File: src/rtl/mul_pkg.sv
// Shared types and constants for the sequential radix-4 Booth multiplier.
package mul_pkg;

  localparam int unsigned MUL_N    = 32;
  localparam int unsigned ITER_CNT = MUL_N / 4;

  typedef enum logic [1:0] {
    IDLE,
    ACC,
    FINAL
  } state_e;

  typedef enum logic [2:0] {
    ZERO,
    POS1,
    POS2,
    NEG1,
    NEG2
  } booth_digit_e;

  function automatic booth_digit_e booth_decode(input logic [2:0] trip);
    booth_digit_e d;
    case (trip)
      3'b001, 3'b010: d = POS1;
      3'b011:         d = POS2;
      3'b100:         d = NEG2;
      3'b101, 3'b110: d = NEG1;
      default:        d = ZERO;
    endcase
    return d;
  endfunction

endpackage

File: src/rtl/booth_pp_gen.sv
// One radix-4 Booth partial product: sign-extended |d|*A shifted by 2k,
// one's-complemented for negative digits with the +1 returned as corr_o.
module booth_pp_gen
  import mul_pkg::*;
#(
  parameter int unsigned N  = 32,
  parameter int unsigned KW = 4
) (
  input  logic [N-1:0]   a_i,
  input  logic [2:0]     trip_i,
  input  logic [KW-1:0]  k_i,
  output logic [2*N-1:0] pp_o,
  output logic           corr_o
);

  localparam int unsigned W = 2 * N;

  logic [W-1:0]  a_ext;
  logic [W-1:0]  mag;
  logic [KW:0]   sh;
  booth_digit_e  digit;

  assign a_ext = {{N{a_i[N-1]}}, a_i};
  assign sh    = {k_i, 1'b0};
  assign digit = booth_decode(trip_i);

  always_comb begin
    mag    = '0;
    pp_o   = '0;
    corr_o = 1'b0;
    case (digit)
      POS1, NEG1: mag = a_ext;
      POS2, NEG2: mag = a_ext << 1;
      default:    mag = '0;
    endcase
    // Shifting in zeros below bit 2k keeps the +1 correction at exactly bit 2k.
    if (digit == NEG1 || digit == NEG2) begin
      pp_o   = (~mag) << sh;
      corr_o = 1'b1;
    end else begin
      pp_o   = mag << sh;
    end
  end

endmodule

File: src/rtl/csa42.sv
// 4:2 carry-save reducer (two chained 3:2 stages), carry-in tied low, mod 2^W.
module csa42 #(
  parameter int unsigned W = 64
) (
  input  logic [W-1:0] x0_i,
  input  logic [W-1:0] x1_i,
  input  logic [W-1:0] x2_i,
  input  logic [W-1:0] x3_i,
  output logic [W-1:0] sum_o,
  output logic [W-1:0] carry_o
);

  logic [W-1:0] s1;
  logic [W-1:0] c1;
  logic [W-1:0] maj1;
  logic [W-1:0] maj2;

  assign s1      = x0_i ^ x1_i ^ x2_i;
  assign maj1    = (x0_i & x1_i) | (x0_i & x2_i) | (x1_i & x2_i);
  assign c1      = {maj1[W-2:0], 1'b0};
  assign sum_o   = s1 ^ x3_i ^ c1;
  assign maj2    = (s1 & x3_i) | (s1 & c1) | (x3_i & c1);
  assign carry_o = {maj2[W-2:0], 1'b0};

endmodule

File: src/rtl/booth_mul_seq.sv
// Iterative signed NxN multiplier: two Booth digits per cycle reduced into a
// carry-save accumulator, then one carry-propagate cycle into HI/LO.
module booth_mul_seq
  import mul_pkg::*;
#(
  parameter int unsigned N = MUL_N
) (
  input  logic         clk,
  input  logic         rst,
  input  logic         i_start,
  input  logic [N-1:0] i_a,
  input  logic [N-1:0] i_b,
  output logic         o_busy,
  output logic         o_valid,
  output logic [N-1:0] o_hi,
  output logic [N-1:0] o_lo
);

  localparam int unsigned W     = 2 * N;
  localparam int unsigned ITERS = ITER_CNT * N / MUL_N;
  localparam int unsigned ITW   = (ITERS > 1) ? $clog2(ITERS) : 1;
  localparam int unsigned KW    = ITW + 1;

  state_e         state_q;
  logic [N-1:0]   a_q;
  logic [N:0]     b_sh_q;
  logic [ITW-1:0] iter_q;
  logic [W-1:0]   acc_sum_q, acc_carry_q, corr_q;
  logic           busy_q, valid_q;
  logic [N-1:0]   hi_q, lo_q;

  logic [KW-1:0]  k0, k1;
  logic [W-1:0]   pp0, pp1;
  logic           c0, c1;
  logic [W-1:0]   acc_sum_d, acc_carry_d, corr_d, prod_d;

  assign k0 = {iter_q, 1'b0};
  assign k1 = {iter_q, 1'b1};

  // b_sh_q carries the implicit b[-1]=0 in bit 0 and shifts four bits per iteration.
  booth_pp_gen #(.N(N), .KW(KW)) u_pp0 (
    .a_i    (a_q),
    .trip_i (b_sh_q[2:0]),
    .k_i    (k0),
    .pp_o   (pp0),
    .corr_o (c0)
  );

  booth_pp_gen #(.N(N), .KW(KW)) u_pp1 (
    .a_i    (a_q),
    .trip_i (b_sh_q[4:2]),
    .k_i    (k1),
    .pp_o   (pp1),
    .corr_o (c1)
  );

  csa42 #(.W(W)) u_csa (
    .x0_i    (acc_sum_q),
    .x1_i    (acc_carry_q),
    .x2_i    (pp0),
    .x3_i    (pp1),
    .sum_o   (acc_sum_d),
    .carry_o (acc_carry_d)
  );

  assign corr_d = corr_q | (W'(c0) << {k0, 1'b0}) | (W'(c1) << {k1, 1'b0});
  assign prod_d = acc_sum_q + acc_carry_q + corr_q;

  always_ff @(posedge clk or posedge rst) begin
    if (rst) begin
      state_q     <= IDLE;
      a_q         <= '0;
      b_sh_q      <= '0;
      iter_q      <= '0;
      acc_sum_q   <= '0;
      acc_carry_q <= '0;
      corr_q      <= '0;
      busy_q      <= 1'b0;
      valid_q     <= 1'b0;
      hi_q        <= '0;
      lo_q        <= '0;
    end else begin
      valid_q <= 1'b0;
      case (state_q)
        IDLE: begin
          if (i_start) begin
            a_q         <= i_a;
            b_sh_q      <= {i_b, 1'b0};
            iter_q      <= '0;
            acc_sum_q   <= '0;
            acc_carry_q <= '0;
            corr_q      <= '0;
            busy_q      <= 1'b1;
            state_q     <= ACC;
          end
        end
        ACC: begin
          acc_sum_q   <= acc_sum_d;
          acc_carry_q <= acc_carry_d;
          corr_q      <= corr_d;
          iter_q      <= iter_q + ITW'(1);
          b_sh_q      <= {4'b0000, b_sh_q[N:4]};
          if (iter_q == ITW'(ITERS - 1)) state_q <= FINAL;
        end
        FINAL: begin
          hi_q    <= prod_d[W-1:N];
          lo_q    <= prod_d[N-1:0];
          valid_q <= 1'b1;
          busy_q  <= 1'b0;
          state_q <= IDLE;
        end
        default: state_q <= IDLE;
      endcase
    end
  end

  assign o_busy  = busy_q;
  assign o_valid = valid_q;
  assign o_hi    = hi_q;
  assign o_lo    = lo_q;

endmodule
File: config.mk
export PLATFORM = asap7
export DESIGN_NAME = booth_mul_seq
export DESIGN_NICKNAME = d
export VERILOG_FILES = /design/src/rtl/mul_pkg.sv /design/src/rtl/booth_pp_gen.sv /design/src/rtl/csa42.sv /design/src/rtl/booth_mul_seq.sv
export SDC_FILE = /design/constraint.sdc
export NUM_CORES = 1
export LEC_CHECK = 0
export ABC_AREA = 1
export BUFFER_PORTS_ARGS = -buffer_cell BUFx3_ASAP7_75t_R
export CORE_MARGIN = 0.75
export CORE_UTILIZATION = 50
export CORNER = BC
export DETAILED_ROUTE_END_ITERATION = 8
export HOLD_SLACK_MARGIN = 3.0
export PLACE_DENSITY = 0.78
export REMOVE_ABC_BUFFERS = 1
export SYNTH_ARGS = -nofsm -noshare
export SYNTH_HDL_FRONTEND = slang
export SYNTH_HIERARCHICAL = 1
export SYNTH_MINIMUM_KEEP_SIZE = 0
export SYNTH_SLANG_ARGS = --single-unit
File: constraint.sdc
# times in ps, capacitances in fF
create_clock -name clk -period 1130 [get_ports clk]
set_input_delay 226 -clock clk [delete_from_list [all_inputs] [get_ports clk]]
set_output_delay 226 -clock clk [all_outputs]
set_load 0.5 [all_outputs]
---- Word-level counts from Yosys, hierarchy flattened ----
Index checks and enable logic that the tools add are counted.
storage, ports and cells
  bits of input ports ..................... 67
  output and inout bits ................... 66
  flip-flop bits (word level) ............. 328
operators by class
  shift operators ......................... 6
  add/sub/neg operators ................... 3
  multiplexer cells ....................... 22
  reductions and logical operators ........ 17
  equality and inequality tests ........... 25
  bitwise gates (word level) .............. 18
operators by type and width
  kind                                                 count
  case mux 64 bit (2 select lines)                     5
  bitwise AND 63 bit                                   6
  left shift 64 x 5 -> 64 bit                          4
  XOR 64 bit                                           4
  bitwise OR 63 bit                                    4
  2-to-1 mux 64 bit                                    3
  adder 64 bit                                         2
  NOT 64 bit                                           2
  bitwise OR 64 bit                                    2
  left shift 1 x 5 -> 64 bit                           2
  case mux 33 bit (2 select lines)                     1
  2-to-1 mux 33 bit                                    1
  equality test 3 bit, second input constant           9
  equality test 3 x 2 -> 1 bit, second input constant  8
  case mux 3 bit (4 select lines)                      2
  OR reduction 2 bit                                   8
  equality test 3 x 1 -> 1 bit, second input constant  4
  AND reduction 2 bit                                  4
  case mux 3 bit (2 select lines)                      1
  2-to-1 mux 1 bit                                     4
  2-to-1 mux 2 bit                                     2
  inequality test 2 bit, second input constant         2
  case mux 2 bit (2 select lines)                      1
  nonzero test 2 bit                                   2
  7 further kinds                                      8

---- Depth between registers and ports, before layout ----
Gate-level depths: netlist of the first run.
  word-level depth ........................ 16
  depth in mapped cells ................... 17
  mapped depth without buffers ............ 16

---- Cells and area by module ----
The synthesis of the first run kept the hierarchy.
by module, submodules not included
  module         instances  sequential area each (um2)  area an instance (um2)  cells each
  booth_mul_seq  1          106.142                     313.237                 2492
  booth_pp_gen   2          0.000                       68.745                  649
  csa42          1          0.000                       43.492                  511

---- Worst setup path after synthesis of the first run ----
OpenSTA, ideal clock, no wires.
  path type ............................... register to register
  start point ............................. reg b_sh_q[2]
  end point ............................... reg acc_sum_q[1]
  buffers on the path ..................... 1
  stages on the path, launching flop included .. 15
  arrival ................................. 340.0 ps
  data required time ...................... 1115.1 ps
  clock period less this slack ............ 354.9 ps
  setup slack ............................. 775.1 ps
  library setup time ...................... 14.9 ps
  cells stage by stage .................... DFFASRHQNx1 > INVx1 > INVx1 > NOR3x1 > BUFx2 > OAI21x1 > NAND3x1 > AOI21x1 > AND3x1 > AND2x2 > INVx1 > FAx1 > FAx1 > INVx1 > AO32x1
on the way
  elaborated cells on any way between the ends .. 50
  those cells by class .................... eq/ne (20); shift (4); mux (7); bitwise (9); reduce/logical (10)
RTL lines
  what                                                  RTL line              source
  start: declaration                                    booth_mul_seq.sv:26   logic [N:0] b_sh_q;
  start signal: assignment                              booth_mul_seq.sv:88   b_sh_q <= {i_b, 1'b0};
  start signal: assignment                              booth_mul_seq.sv:102  b_sh_q <= {4'b0000, b_sh_q[N:4]};
  equality test 3 bit (tied with other cells)           mul_pkg.sv:23         case (trip)
  OR reduction 2 bit                                    mul_pkg.sv:23
  case mux 3 bit (4 select lines) *                     mul_pkg.sv:23
  equality test 3 x 2 -> 1 bit (tied with other cells)  booth_pp_gen.sv:31    case (digit)
  OR reduction 2 bit                                    booth_pp_gen.sv:31
  case mux 64 bit (2 select lines)                      booth_pp_gen.sv:31
  NOT 64 bit                                            booth_pp_gen.sv:38    pp_o = (~mag) << sh;
  left shift 64 x 5 -> 64 bit                           booth_pp_gen.sv:38
  2-to-1 mux 64 bit *                                   booth_pp_gen.sv:37    if (digit == NEG1 || digit == NEG2) begin
  named net pp0[1]                                      booth_mul_seq.sv:33   logic [W-1:0] pp0, pp1;
  XOR 64 bit *                                          csa42.sv:18           assign s1 = x0_i ^ x1_i ^ x2_i;
  XOR 64 bit * (2 in a row)                             csa42.sv:21           assign sum_o = s1 ^ x3_i ^ c1;
  named net acc_sum_d[1]                                booth_mul_seq.sv:35   logic [W-1:0] acc_sum_d, acc_carry_d, corr_d, prod_d;
  case mux 64 bit (2 select lines) *                    booth_mul_seq.sv:84   case (state_q)
  end signal: assignment                                booth_mul_seq.sv:98   acc_sum_q <= acc_sum_d;
  end: declaration                                      booth_mul_seq.sv:28   logic [W-1:0] acc_sum_q, acc_carry_q, corr_q;
Mark *: on every way through the listed nets, which the timed path passes. The rest lies on a longest branch.
A chain may end at the register's enable or synchronous reset.

---- Worst setup path after layout of the first run ----
  start point ............................. reg iter_q[0]
  end point ............................... reg acc_sum_q[51]
on the way
  elaborated cells on any way between the ends .. 14
  those cells by class .................... shift (4); mux (3); bitwise (7)
RTL lines
  what                                                   RTL line                                source
  start: declaration                                     booth_mul_seq.sv:27                     logic [ITW-1:0] iter_q;
  start signal: assignment                               booth_mul_seq.sv:101                    iter_q <= iter_q + ITW'(1);
  left shift 64 x 5 -> 64 bit, on equally long branches  booth_pp_gen.sv:41, booth_pp_gen.sv:38
  2-to-1 mux 64 bit *                                    booth_pp_gen.sv:37
  named net pp0[51]                                      booth_mul_seq.sv:33
  XOR 64 bit *                                           csa42.sv:18
  XOR 64 bit * (2 in a row)                              csa42.sv:21
  named net acc_sum_d[51]                                booth_mul_seq.sv:35
  case mux 64 bit (2 select lines) *                     booth_mul_seq.sv:84
Marks and branches as above.

==> flow_summary_export.csv, run 1 <==
group,metric,value,unit
placement,place.detailed.hpwl,9287,µm
placement,port_buffers,132,
clocking,cts_max_path_buffers,3,
synthesis,synth_top_flop_cell,"DFFASRHQNx1",
clocking,path_clk_slew,15,ps
final_layout,design.final.nets,4756,
timing,timing_max_transition_violations_final,0,
routing,detail_route.drc_violations,0,
routing,via_count,36276,
setup_path,setup.worst_path.start_class,"register",
final_layout,layout-drive-gt1-share,12.46,%
die,floorplan.initialDensity,50.21,%
grt,grt_remaining_overflow,0,
setup_path,path_max_fanout,37,
setup_path,worst_ep_arrival_time,573,ps
power,vdd.ir_drop.worst,0.003664,V
die,die_area,1085,µm²
power,cellPowerDensity,11400,nW/µm²
setup_path,critical_path_class,"register to register",
synthesis,synth_most_common_cell,"INVx1",
clocking,clockRootBuffer,"BUFx8",
synthesis,synthCells,4301,
run_status,status,"finished, final reports clean",
timing,hold_violations,0,
clocking,ctsResizeCount,0,
grt,grt_start_max_net_pins,127,
routing,drt.antenna.violating_nets,0,
synthesis,synth_sequential_area_ratio,21.48,%
placement,placement.setup.worst_slack,643.9,ps
final_layout,areaGrowthSynthToFinish,5.163,%
final_layout,antenna_cells,0,
die,die_width,32.94,µm
synthesis,asr_flop_ratio_synth,100.0,%
synthesis,synth_area_leaders,"DFFASRHQNx1 21%, OAI21x1 14%, AOI21x1 13%",
routing,first_pass_iters,4,
job,cap_violations,0,
timing,layout_min_cycle_time,518.4,ps
timing,max_slew.worst_pin.slew,314.0,ps
synthesis,synth_top_area_share,21.48,%
timing,final_setup_skew,8.558,ps
clocking,cts_inserted_buffers,18,
timing,timing.setup.tns,0,ps
clocking,cts.repair_timing.setup_buffer_count,0,
synthesis,yosysTopAreaCell,"DFFASRHQNx1",
synthesis,post_synth.cell_area_avg,0.1149,µm²
final_layout,fillerInstances,5198,
clocking,clk_latency,74,ps
routing,route.detailed.vias_per_inst,7.480,
die,row_count,116,
clocking,ctsHoldBuffers,0,
routing,routed_wire_length_per_instance,2.277,µm
routing,wirelength,11040,µm
grt,grt_pass1_wl,17270,µm
clocking,clkSinkCount,280,
setup_path,critical_path_required,1185,ps
synthesis,syn_area,494.2,µm²
timing,setup_viol,0,
die,floorplan.io_pins,133,
final_layout,area_occupied_by_multi_input_gates,326.6,µm²
min_path,worstHoldPathType,"register to register",
clocking,clock_tree_from_tritoncts,"built",
placement,dp_cells,4818,
grt,grt.total_usage,12.35,%
synthesis,synth_cell_type_count,37,
timing,period_utilisation_layout,45.88,%
setup_path,worstSetupEndpointType,"register",
synthesis,yosysWarnings,35,
timing,slew-limit-headroom,1.882,%
synthesis,postSynthRegisterBits,280,
final_layout,final-seq-area,106.1,µm²
timing,max_freq,1929,MHz
final_layout,post_layout_nonfiller_instances,4850,
placement,routabilityCongestion,0.6363,
synthesis,post_synth_most_frequent_cells,"969 x INVx1, 581 x OAI21x1, 559 x AOI21x1",
die,core_region,984.3,µm²
timing,fin_ws,611.6,ps
power,power_leakage,282.3,nW
routing,drt_iter0_markers,878,
die,dieHeight,32.94,µm
clocking,htreeDepth,1,
grt,via_count_of_the_first_global_routing_pass,32568,
timing,rsz0062_at_grt,"false",
## path summary, 6_finish.rpt
check / start / endpoint / slack [ps] / cells past startpoint
min in group asynchronous: rst / b_sh_q[16] / 183 / 2
hold / removal: o_lo[23] / o_lo[23] / 40 / 1
max in group asynchronous: rst / acc_sum_q[46] / 785 / 3
hold reg to reg: o_lo[23] / o_lo[23] / 40 / 1
setup reg to reg: iter_q[0] / acc_sum_q[51] / 612 / 11
setup / recovery: iter_q[0] / acc_sum_q[51] / 612 / 11
## worst max-delay path: stages (launching register included)
cell	delay, ps
DFFASRHQNx1	63
INVx2	71
INVx2	107
NAND2x2	64
AOI21x1	23
OAI21x1	16
NAND2x1	9
INVx1	12
FAx1	29
INVx1	12
FAx1	28
AO32x1	20
## routing by layer
metal  global-route usage (%)  up-vias  share of wire, %  wire [µm]
M1                          -    13510                 -          -
M2                      31.08    20132                37       4056
M3                      24.79     2427                49       5426
M4                      1.980      203                11       1219
M5                      2.327        2               3.0        332
M6                          0        2                 0          0
M7                    0.06158        -             0.063          7
## flip-flops by register name (all words and copies together), names as in the netlist, 2 cells and up
signal	cells
iter_q	3
acc_sum_q	64
a_q	32
state_q	2
o_lo	32
acc_carry_q	64
b_sh_q	33
corr_q	16
o_hi	32
## cells by family after synthesis
| group | synth area share [%] |
|---|---|
| other cells | 0.02655 |
| flops | 21.48 |
| xor+xnor | 6.366 |
| compound gates | 33.88 |
| fa+ha+maj | 5.998 |
| simple gates | 19.82 |
| buf+inv | 12.43 |
## layout make-up
type	count	area share, %
clock buffer	23	1.237
clock inverter	9	0.4460
inverter	982	8.349
multi-input combinational	2826	62.84
sequential	280	20.42
tap	291	1.633
tie	283	2.382
timing repair buffer	156	2.693
## power by group
group	switching [mW]	total [mW]	internal [mW]	leakage (nW)
registers	0.138	0.748	0.610	31.0
clock network	0.155	0.323	0.169	7.37
logic	2.96	4.86	1.90	244
total	3.25	5.93	2.68	282
## placed cells by master, fill, tap and decap left out, types with 3 or more instances in the layout
cell type and count:
INVx1 958, OAI21x1 581, AOI21x1 559, NAND2x1 392, NOR2x1 389, TIEHIx1 281
DFFASRHQNx1 280, BUFx3 150, XOR2x2 146, FAx1 142, AO32x1 130, AO21x1 127
NAND3x1 75, OA21x2 60, AND2x2 49, AND3x1 40, XNOR2x2 36, NOR2x2 27
NAND2x2 26, INVx2 20, BUFx16f 16, XOR2x1 13, NOR3x1 13, BUFx6f 6
MAJx2 5, AO22x1 4, OA22x2 4, AOI22x1 4, BUFx8 3, INVx5 3
BUFx12 3
## per-stage QoR
step                hold slack, ps  total power, mW  cell area, µm²  utilization [%]
CTS                          39.51            5.878           519.7            52.80
detailed placement           39.40            5.552           511.0            51.91
global placement             39.03            5.493           511.0            51.91
floorplan                    36.97            5.287           488.2                -
finish                       39.54            5.927           519.7            52.80
global route                 40.57            6.143           519.7            52.80
Note: power is estimated with default switching activity, not from simulation.
==> run 2, diff against run 1 <==
Settings changed: ABC_AREA 1 to 0, PLACE_DENSITY 0.78 to 0.8.
Clock period 1130 ps to 440 ps, I/O delays scaled along.
==> run 2 against run 1 <==
Against the previous run:
- the flow now finishes with violations (max-slew violations)
- wire length is 3.5% lower
- setup slack worse by 600 ps
- fmax is 22% higher
- via count is 2.3% lower
- sequential cell count stayed put
- cell area is 8.0% lower
- sequential share of layout area is 1.8 points higher
==> flow_summary_export.csv, run 2 <==
group,metric,value,unit
run_status,status,"finished, violations left",
run_status,failed_checks,"max-slew violations",
die,floorplan.initialDensity,50.28,%
final_layout,final_design_area_no_fill,478.1,µm²
grt,grt_pass1_wl,16350,µm
timing,period_utilisation_layout,96.36,%
synthesis,syn_area,452.5,µm²
synthesis,synth_top_area_share,23.46,%
synthesis,post_synth_most_frequent_cells,"746 x INVx1, 280 x DFFASRHQNx1, 206 x BUFx2",
final_layout,layout_commonest_cell,"INVx1",
routing,wirelength,10650,µm
synthesis,postSynthRegisterBits,280,
synthesis,post_synth.cell_area_avg,0.1183,µm²
synthesis,yosysTopAreaCell,"DFFASRHQNx1",
routing,detail_route.drc_violations,0,
setup_path,critical_path_class,"register to register",
job,cap_violations,0,
routing,first_pass_iters,5,
routing,drt_iter0_markers,1180,
setup_path,max_incr_delay_on_cp,81,ps
clocking,clkSinkCount,280,
final_layout,antenna_cells,0,
routing,drt.antenna.violating_nets,0,
final_layout,biggestRegsByFlops,"acc_carry_q: 64 flops, acc_sum_q: 64 flops, b_sh_q: 33 flops",
timing,layout_min_cycle_time,424.0,ps
final_layout,post_layout_nonfiller_instances,4347,
grt,grt.total_usage,12.53,%
timing,max_slew.worst_pin.slew,333.0,ps
clocking,cts_max_path_buffers,3,
die,core_region,899.8,µm²
synthesis,yosysWarnings,35,
clocking,path_clk_slew,19,ps
clocking,htreeDepth,1,
final_layout,layout.cells.most_common_list,"740 x INVx1, 283 x TIEHIx1, 280 x DFFASRHQNx1, 202 x OR3x1, 192 x AND2x2",
final_layout,layout-drive-gt1-share,26.49,%
grt,grt_remaining_overflow,0,
die,row_count,111,
synthesis,synth_most_common_cell,"INVx1",
timing,final_setup_skew,7.224,ps
timing,timing.setup.tns,0,ps
setup_path,worstPathCellList,"INVx1 > FAx1 > FAx1 > INVx1 > OR4x1 > OA211x2 > AO21x1 > AO211x2 > AO31x2 > AO21x1 > AO21x1 > NAND3x1 > AO31x2",
placement,dp_cells,4316,
setup_path,worstSetupEndpointType,"register",
synthesis,synth_top_flop_cell,"DFFASRHQNx1",
setup_path,path_common_cell,"AO21x1",
setup_path,critical-path-slowest-cell,"FAx1",
clocking,clockRootBuffer,"BUFx8",
routing,route.detailed.vias_per_inst,8.151,
timing,setup_viol,0,
die,dieHeight,31.58,µm
placement,port_buffers,132,
synthesis,synth_area_leaders,"DFFASRHQNx1 23%, INVx1 7.2%, FAx1 6.4%",
clocking,clk_latency,71,ps
setup_path,setup.worst_path.start_class,"register",
clocking,ctsHoldBuffers,0,
final_layout,areaGrowthSynthToFinish,5.665,%
placement,routabilityCongestion,0.6224,
placement,placement.setup.worst_slack,16.28,ps
die,floorplan.io_pins,133,
grt,grt_start_max_net_pins,132,
timing,max_freq,2358,MHz
timing,timing_max_transition_violations_final,53,
clocking,clock_tree_from_tritoncts,"built",
synthesis,synth_cell_type_count,55,
synthesis,synth_sequential_area_ratio,23.46,%
timing,hold_violations,0,
clocking,cts_inserted_buffers,17,
routing,routed_wire_length_per_instance,2.450,µm
final_layout,design.final.nets,4267,
synthesis,asr_flop_ratio_synth,100.0,%
setup_path,critical_path_required,496,ps
min_path,worstHoldPathType,"primary input to register",
synthesis,synthCells,3824,
setup_path,worst_ep_arrival_time,480,ps
grt,via_count_of_the_first_global_routing_pass,30782,
timing,slew-limit-headroom,-4.070,%
placement,place.detailed.hpwl,8461,µm
placement,dpl-instance-area,470.1,µm²
routing,via_count,35434,
die,die_area,997.4,µm²
setup_path,path_max_fanout,7,
die,die_width,31.58,µm
timing,fin_ws,16.00,ps
[run 2: cell types whose count changed after synthesis, sizes merged, moves of 143 or more]
cell   before  now
OAI21     581   51
AOI21     559   72
NOR2      416  122
NAND2     418  179
INV       982  748
OR3         0  205
AND4        0  159
AND2       49  192
[run 2: what timing repair did]
item	4_1_cts	5_1_grt
resized for setup	0	0
setup buffers	0	1
endpoints found under the setup margin	0	4
[run 2: area by class of cell]
class                      count  area, µm²
clock buffer                  22      6.124
clock inverter                 8      1.735
fill                        4689      421.7
inverter                     748      32.85
multi-input combinational   2539      293.2
sequential                   280      106.1
tap                          278      8.106
tie                          287      12.55
timing repair buffer         185      17.41
[run 2: stage by stage]
stage	hold WS, ps	utilization (%)
floorplan	37.17	-
global placement	38.36	52.25
detailed placement	38.76	52.25
CTS	21.52	53.12
global route	23.32	53.13
finish	25.32	53.13
[run 2: cell families (layout without fill, tap and decap cells)]
| group | after synthesis | after routing | synth area share, % |
|---|---|---|---|
| AND/OR/NAND/NOR | 1244 | 1244 | 25.45 |
| buffers and inverters | 1002 | 963 | 11.74 |
| AO/OA/AOI/OAI | 857 | 857 | 22.61 |
| flip-flops | 280 | 280 | 23.46 |
| XOR/XNOR | 254 | 254 | 9.084 |
| adder cells (fa/ha/maj) | 184 | 184 | 7.624 |
| other | 3 | 287 | 0.02900 |
[run 2: metal layers]
metal  global-route usage [%]  wire, µm  vias up
M7                          0         0        -
M6                          0         0        0
M5                      1.822       258        0
M4                      2.574      1548      260
M3                      25.58      5227     3064
M2                      31.07      3617    19267
M1                          -         -    12843
[run 2: worst max-delay path, delay by kind of cell (launching register included)]
| kind | cells | cell delay (ps) |
|---|---|---|
| AND/OR/NAND/NOR | 2 | 43 |
| flip-flops | 1 | 43 |
| adder cells (fa/ha/maj) | 2 | 119 |
| AO/OA/AOI/OAI | 7 | 169 |
| buffers and inverters | 2 | 31 |
[run 2: final timing paths]
path / startpoint / end / slack, ps / depth (start not counted)
min reg2reg: b_sh_q[9] / b_sh_q[9] / 38 / 1
min: i_b[30] / b_sh_q[31] / 25 / 2
max reg2reg: corr_q[2] / o_hi[19] / 16 / 13
max in group asynchronous: rst / acc_carry_q[55] / 292 / 3
min in group asynchronous: rst / o_valid / 45 / 2
max: corr_q[2] / o_hi[19] / 16 / 13
Power of run 2 is left out: the tool's default activity adds up to more than one toggle a clock period on the data nets, which glitch-free logic cannot reach.
==> run 3, diff against run 2 <==
Settings changed: PLACE_DENSITY 0.8 to 0.71, SLEW_MARGIN set to 15.
==> run 3 against run 2 <==
Against the previous run:
- the flow now finishes without violations
- die area is the same
- sequential share of layout area about the same
- clock skew rose by 0.91 ps
- non-clock buffer count up 3
- core utilization about the same
- via count is 0.86% lower
- first-iteration DRC count fell by 4.8%
- critical path depth did not move
- sequential cell count did not move
- fmax rose by 1.4%
- global-route usage grew 0.23 points
- worst hold slack got worse by 0.69 ps
==> flow_summary_export.csv, run 3 (synthesis gave the netlist of run 2 again) <==
group,metric,value,unit
die,row_count,111,
run_status,status,"finished, final reports clean",
die,dieHeight,31.58,µm
die,core_region,899.8,µm²
grt,grt_start_max_net_pins,134,
placement,place.detailed.hpwl,8676,µm
timing,timing_max_transition_violations_final,0,
routing,drt.antenna.violating_nets,0,
clocking,ctsResizeCount,0,
setup_path,worst_ep_arrival_time,472,ps
grt,grt.total_usage,12.76,%
setup_path,critical_path_class,"register to register",
clocking,path_clk_slew,15,ps
timing,slew-limit-headroom,35.55,%
routing,routed_wire_length_per_instance,2.502,µm
grt,via_count_of_the_first_global_routing_pass,30472,
timing,period_utilisation_layout,95.05,%
timing,timing.setup.tns,0,ps
final_layout,layout-drive-gt1-share,26.57,%
timing,fin_ws,21.79,ps
final_layout,final_design_area_no_fill,478.1,µm²
timing,setup_viol,0,
clocking,cts_inserted_buffers,18,
timing,hold_violations,0,
routing,first_pass_iters,5,
final_layout,layout.cells.most_common_list,"740 x INVx1, 283 x TIEHIx1, 280 x DFFASRHQNx1, 202 x OR3x1, 192 x AND2x2",
timing,layout_min_cycle_time,418.2,ps
clocking,clk_latency,75,ps
timing,rsz0062_at_grt,"false",
routing,wirelength,10890,µm
grt,grt_pass1_wl,16500,µm
final_layout,post_layout_nonfiller_instances,4351,
die,die_area,997.4,µm²
setup_path,setup.worst_path.start_class,"register",
placement,port_buffers,132,
timing,final_setup_skew,8.130,ps
min_path,worstHoldPathType,"primary input to register",
routing,via_count,35128,
clocking,clockRootBuffer,"BUFx8",
routing,detail_route.drc_violations,0,
die,floorplan.initialDensity,50.28,%
die,die_width,31.58,µm
final_layout,design.final.nets,4271,
grt,grt_remaining_overflow,0,
setup_path,worstSetupEndpointType,"register",
final_layout,areaGrowthSynthToFinish,5.668,%
routing,drt_iter0_markers,1123,
job,cap_violations,0,
clocking,htreeDepth,1,
placement,placement.setup.worst_slack,16.03,ps
setup_path,path_max_fanout,4,
clocking,cts_max_path_buffers,3,
die,floorplan.io_pins,133,
setup_path,critical_path_required,494,ps
clocking,clock_tree_from_tritoncts,"built",
final_layout,antenna_cells,0,
timing,max_freq,2391,MHz
placement,dpl-instance-area,469.9,µm²
routing,route.detailed.vias_per_inst,8.074,
placement,dp_cells,4317,
placement,routabilityCongestion,0.6388,
clocking,clkSinkCount,280,
final_layout,biggestRegsByFlops,"acc_carry_q: 64 flops, acc_sum_q: 64 flops, b_sh_q: 33 flops",
timing,max_slew.worst_pin.slew,206.3,ps
final_layout,layout_commonest_cell,"INVx1",
run 3: worst max-delay path, cell delays in order (launching register included):
cell and delay, ps:
DFFASRHQNx1 39, INVx1 16, FAx1 70, FAx1 41, INVx1 19, OR4x1 28
OA211x2 33, AO21x1 27, AO211x2 24, AO31x2 18, AO21x1 27, AO21x1 23
NAND3x1 15, AO31x2 16
run 3: layout make-up:
type	instances	area, µm²
clock inverter	8	1.210
tap	278	8.106
timing repair buffer	188	17.90
inverter	748	32.85
multi-input combinational	2539	293.2
sequential	280	106.1
tie	287	12.55
fill	5137	421.7
clock buffer	23	6.167
run 3: per-stage QoR:
step | hold slack [ps] | utilization (%)
finish | 24.62 | 53.13
global route | 21.55 | 53.13
CTS | 19.62 | 53.05
detailed placement | 38.69 | 52.23
global placement | 38.34 | 52.23
floorplan | 37.17 | -
run 3: layer usage:
| layer | wire length (µm) | GRT usage (%) | vias to the layer above |
|---|---|---|---|
| M2 | 3964 | 31.87 | 19438 |
| M5 | 273 | 2.122 | 2 |
| M3 | 5333 | 25.93 | 2623 |
| M7 | 4 | 0.04449 | - |
| M4 | 1309 | 2.254 | 217 |
| M6 | 0 | 0 | 2 |
| M1 | - | - | 12846 |
run 3: path summary, 6_finish.rpt:
kind	from	endpoint	slack, ps	cells after the start
max	acc_sum_q[2]	o_hi[19]	22	13
min	i_b[31]	b_sh_q[32]	25	2
max reg2reg	acc_sum_q[2]	o_hi[19]	22	13
min reg2reg	b_sh_q[18]	b_sh_q[18]	38	1
min in group asynchronous	rst	o_lo[10]	38	2
max in group asynchronous	rst	o_lo[2]	286	3
run 3: timing repair:
action / 4_1_cts / 5_1_grt
endpoints found under the setup margin: 0 / 7
hold endpoints to repair: 0 / 0
setup buffers: 0 / 1
hold buffers: 0 / 0
Power of run 3 is left out for the same reason.
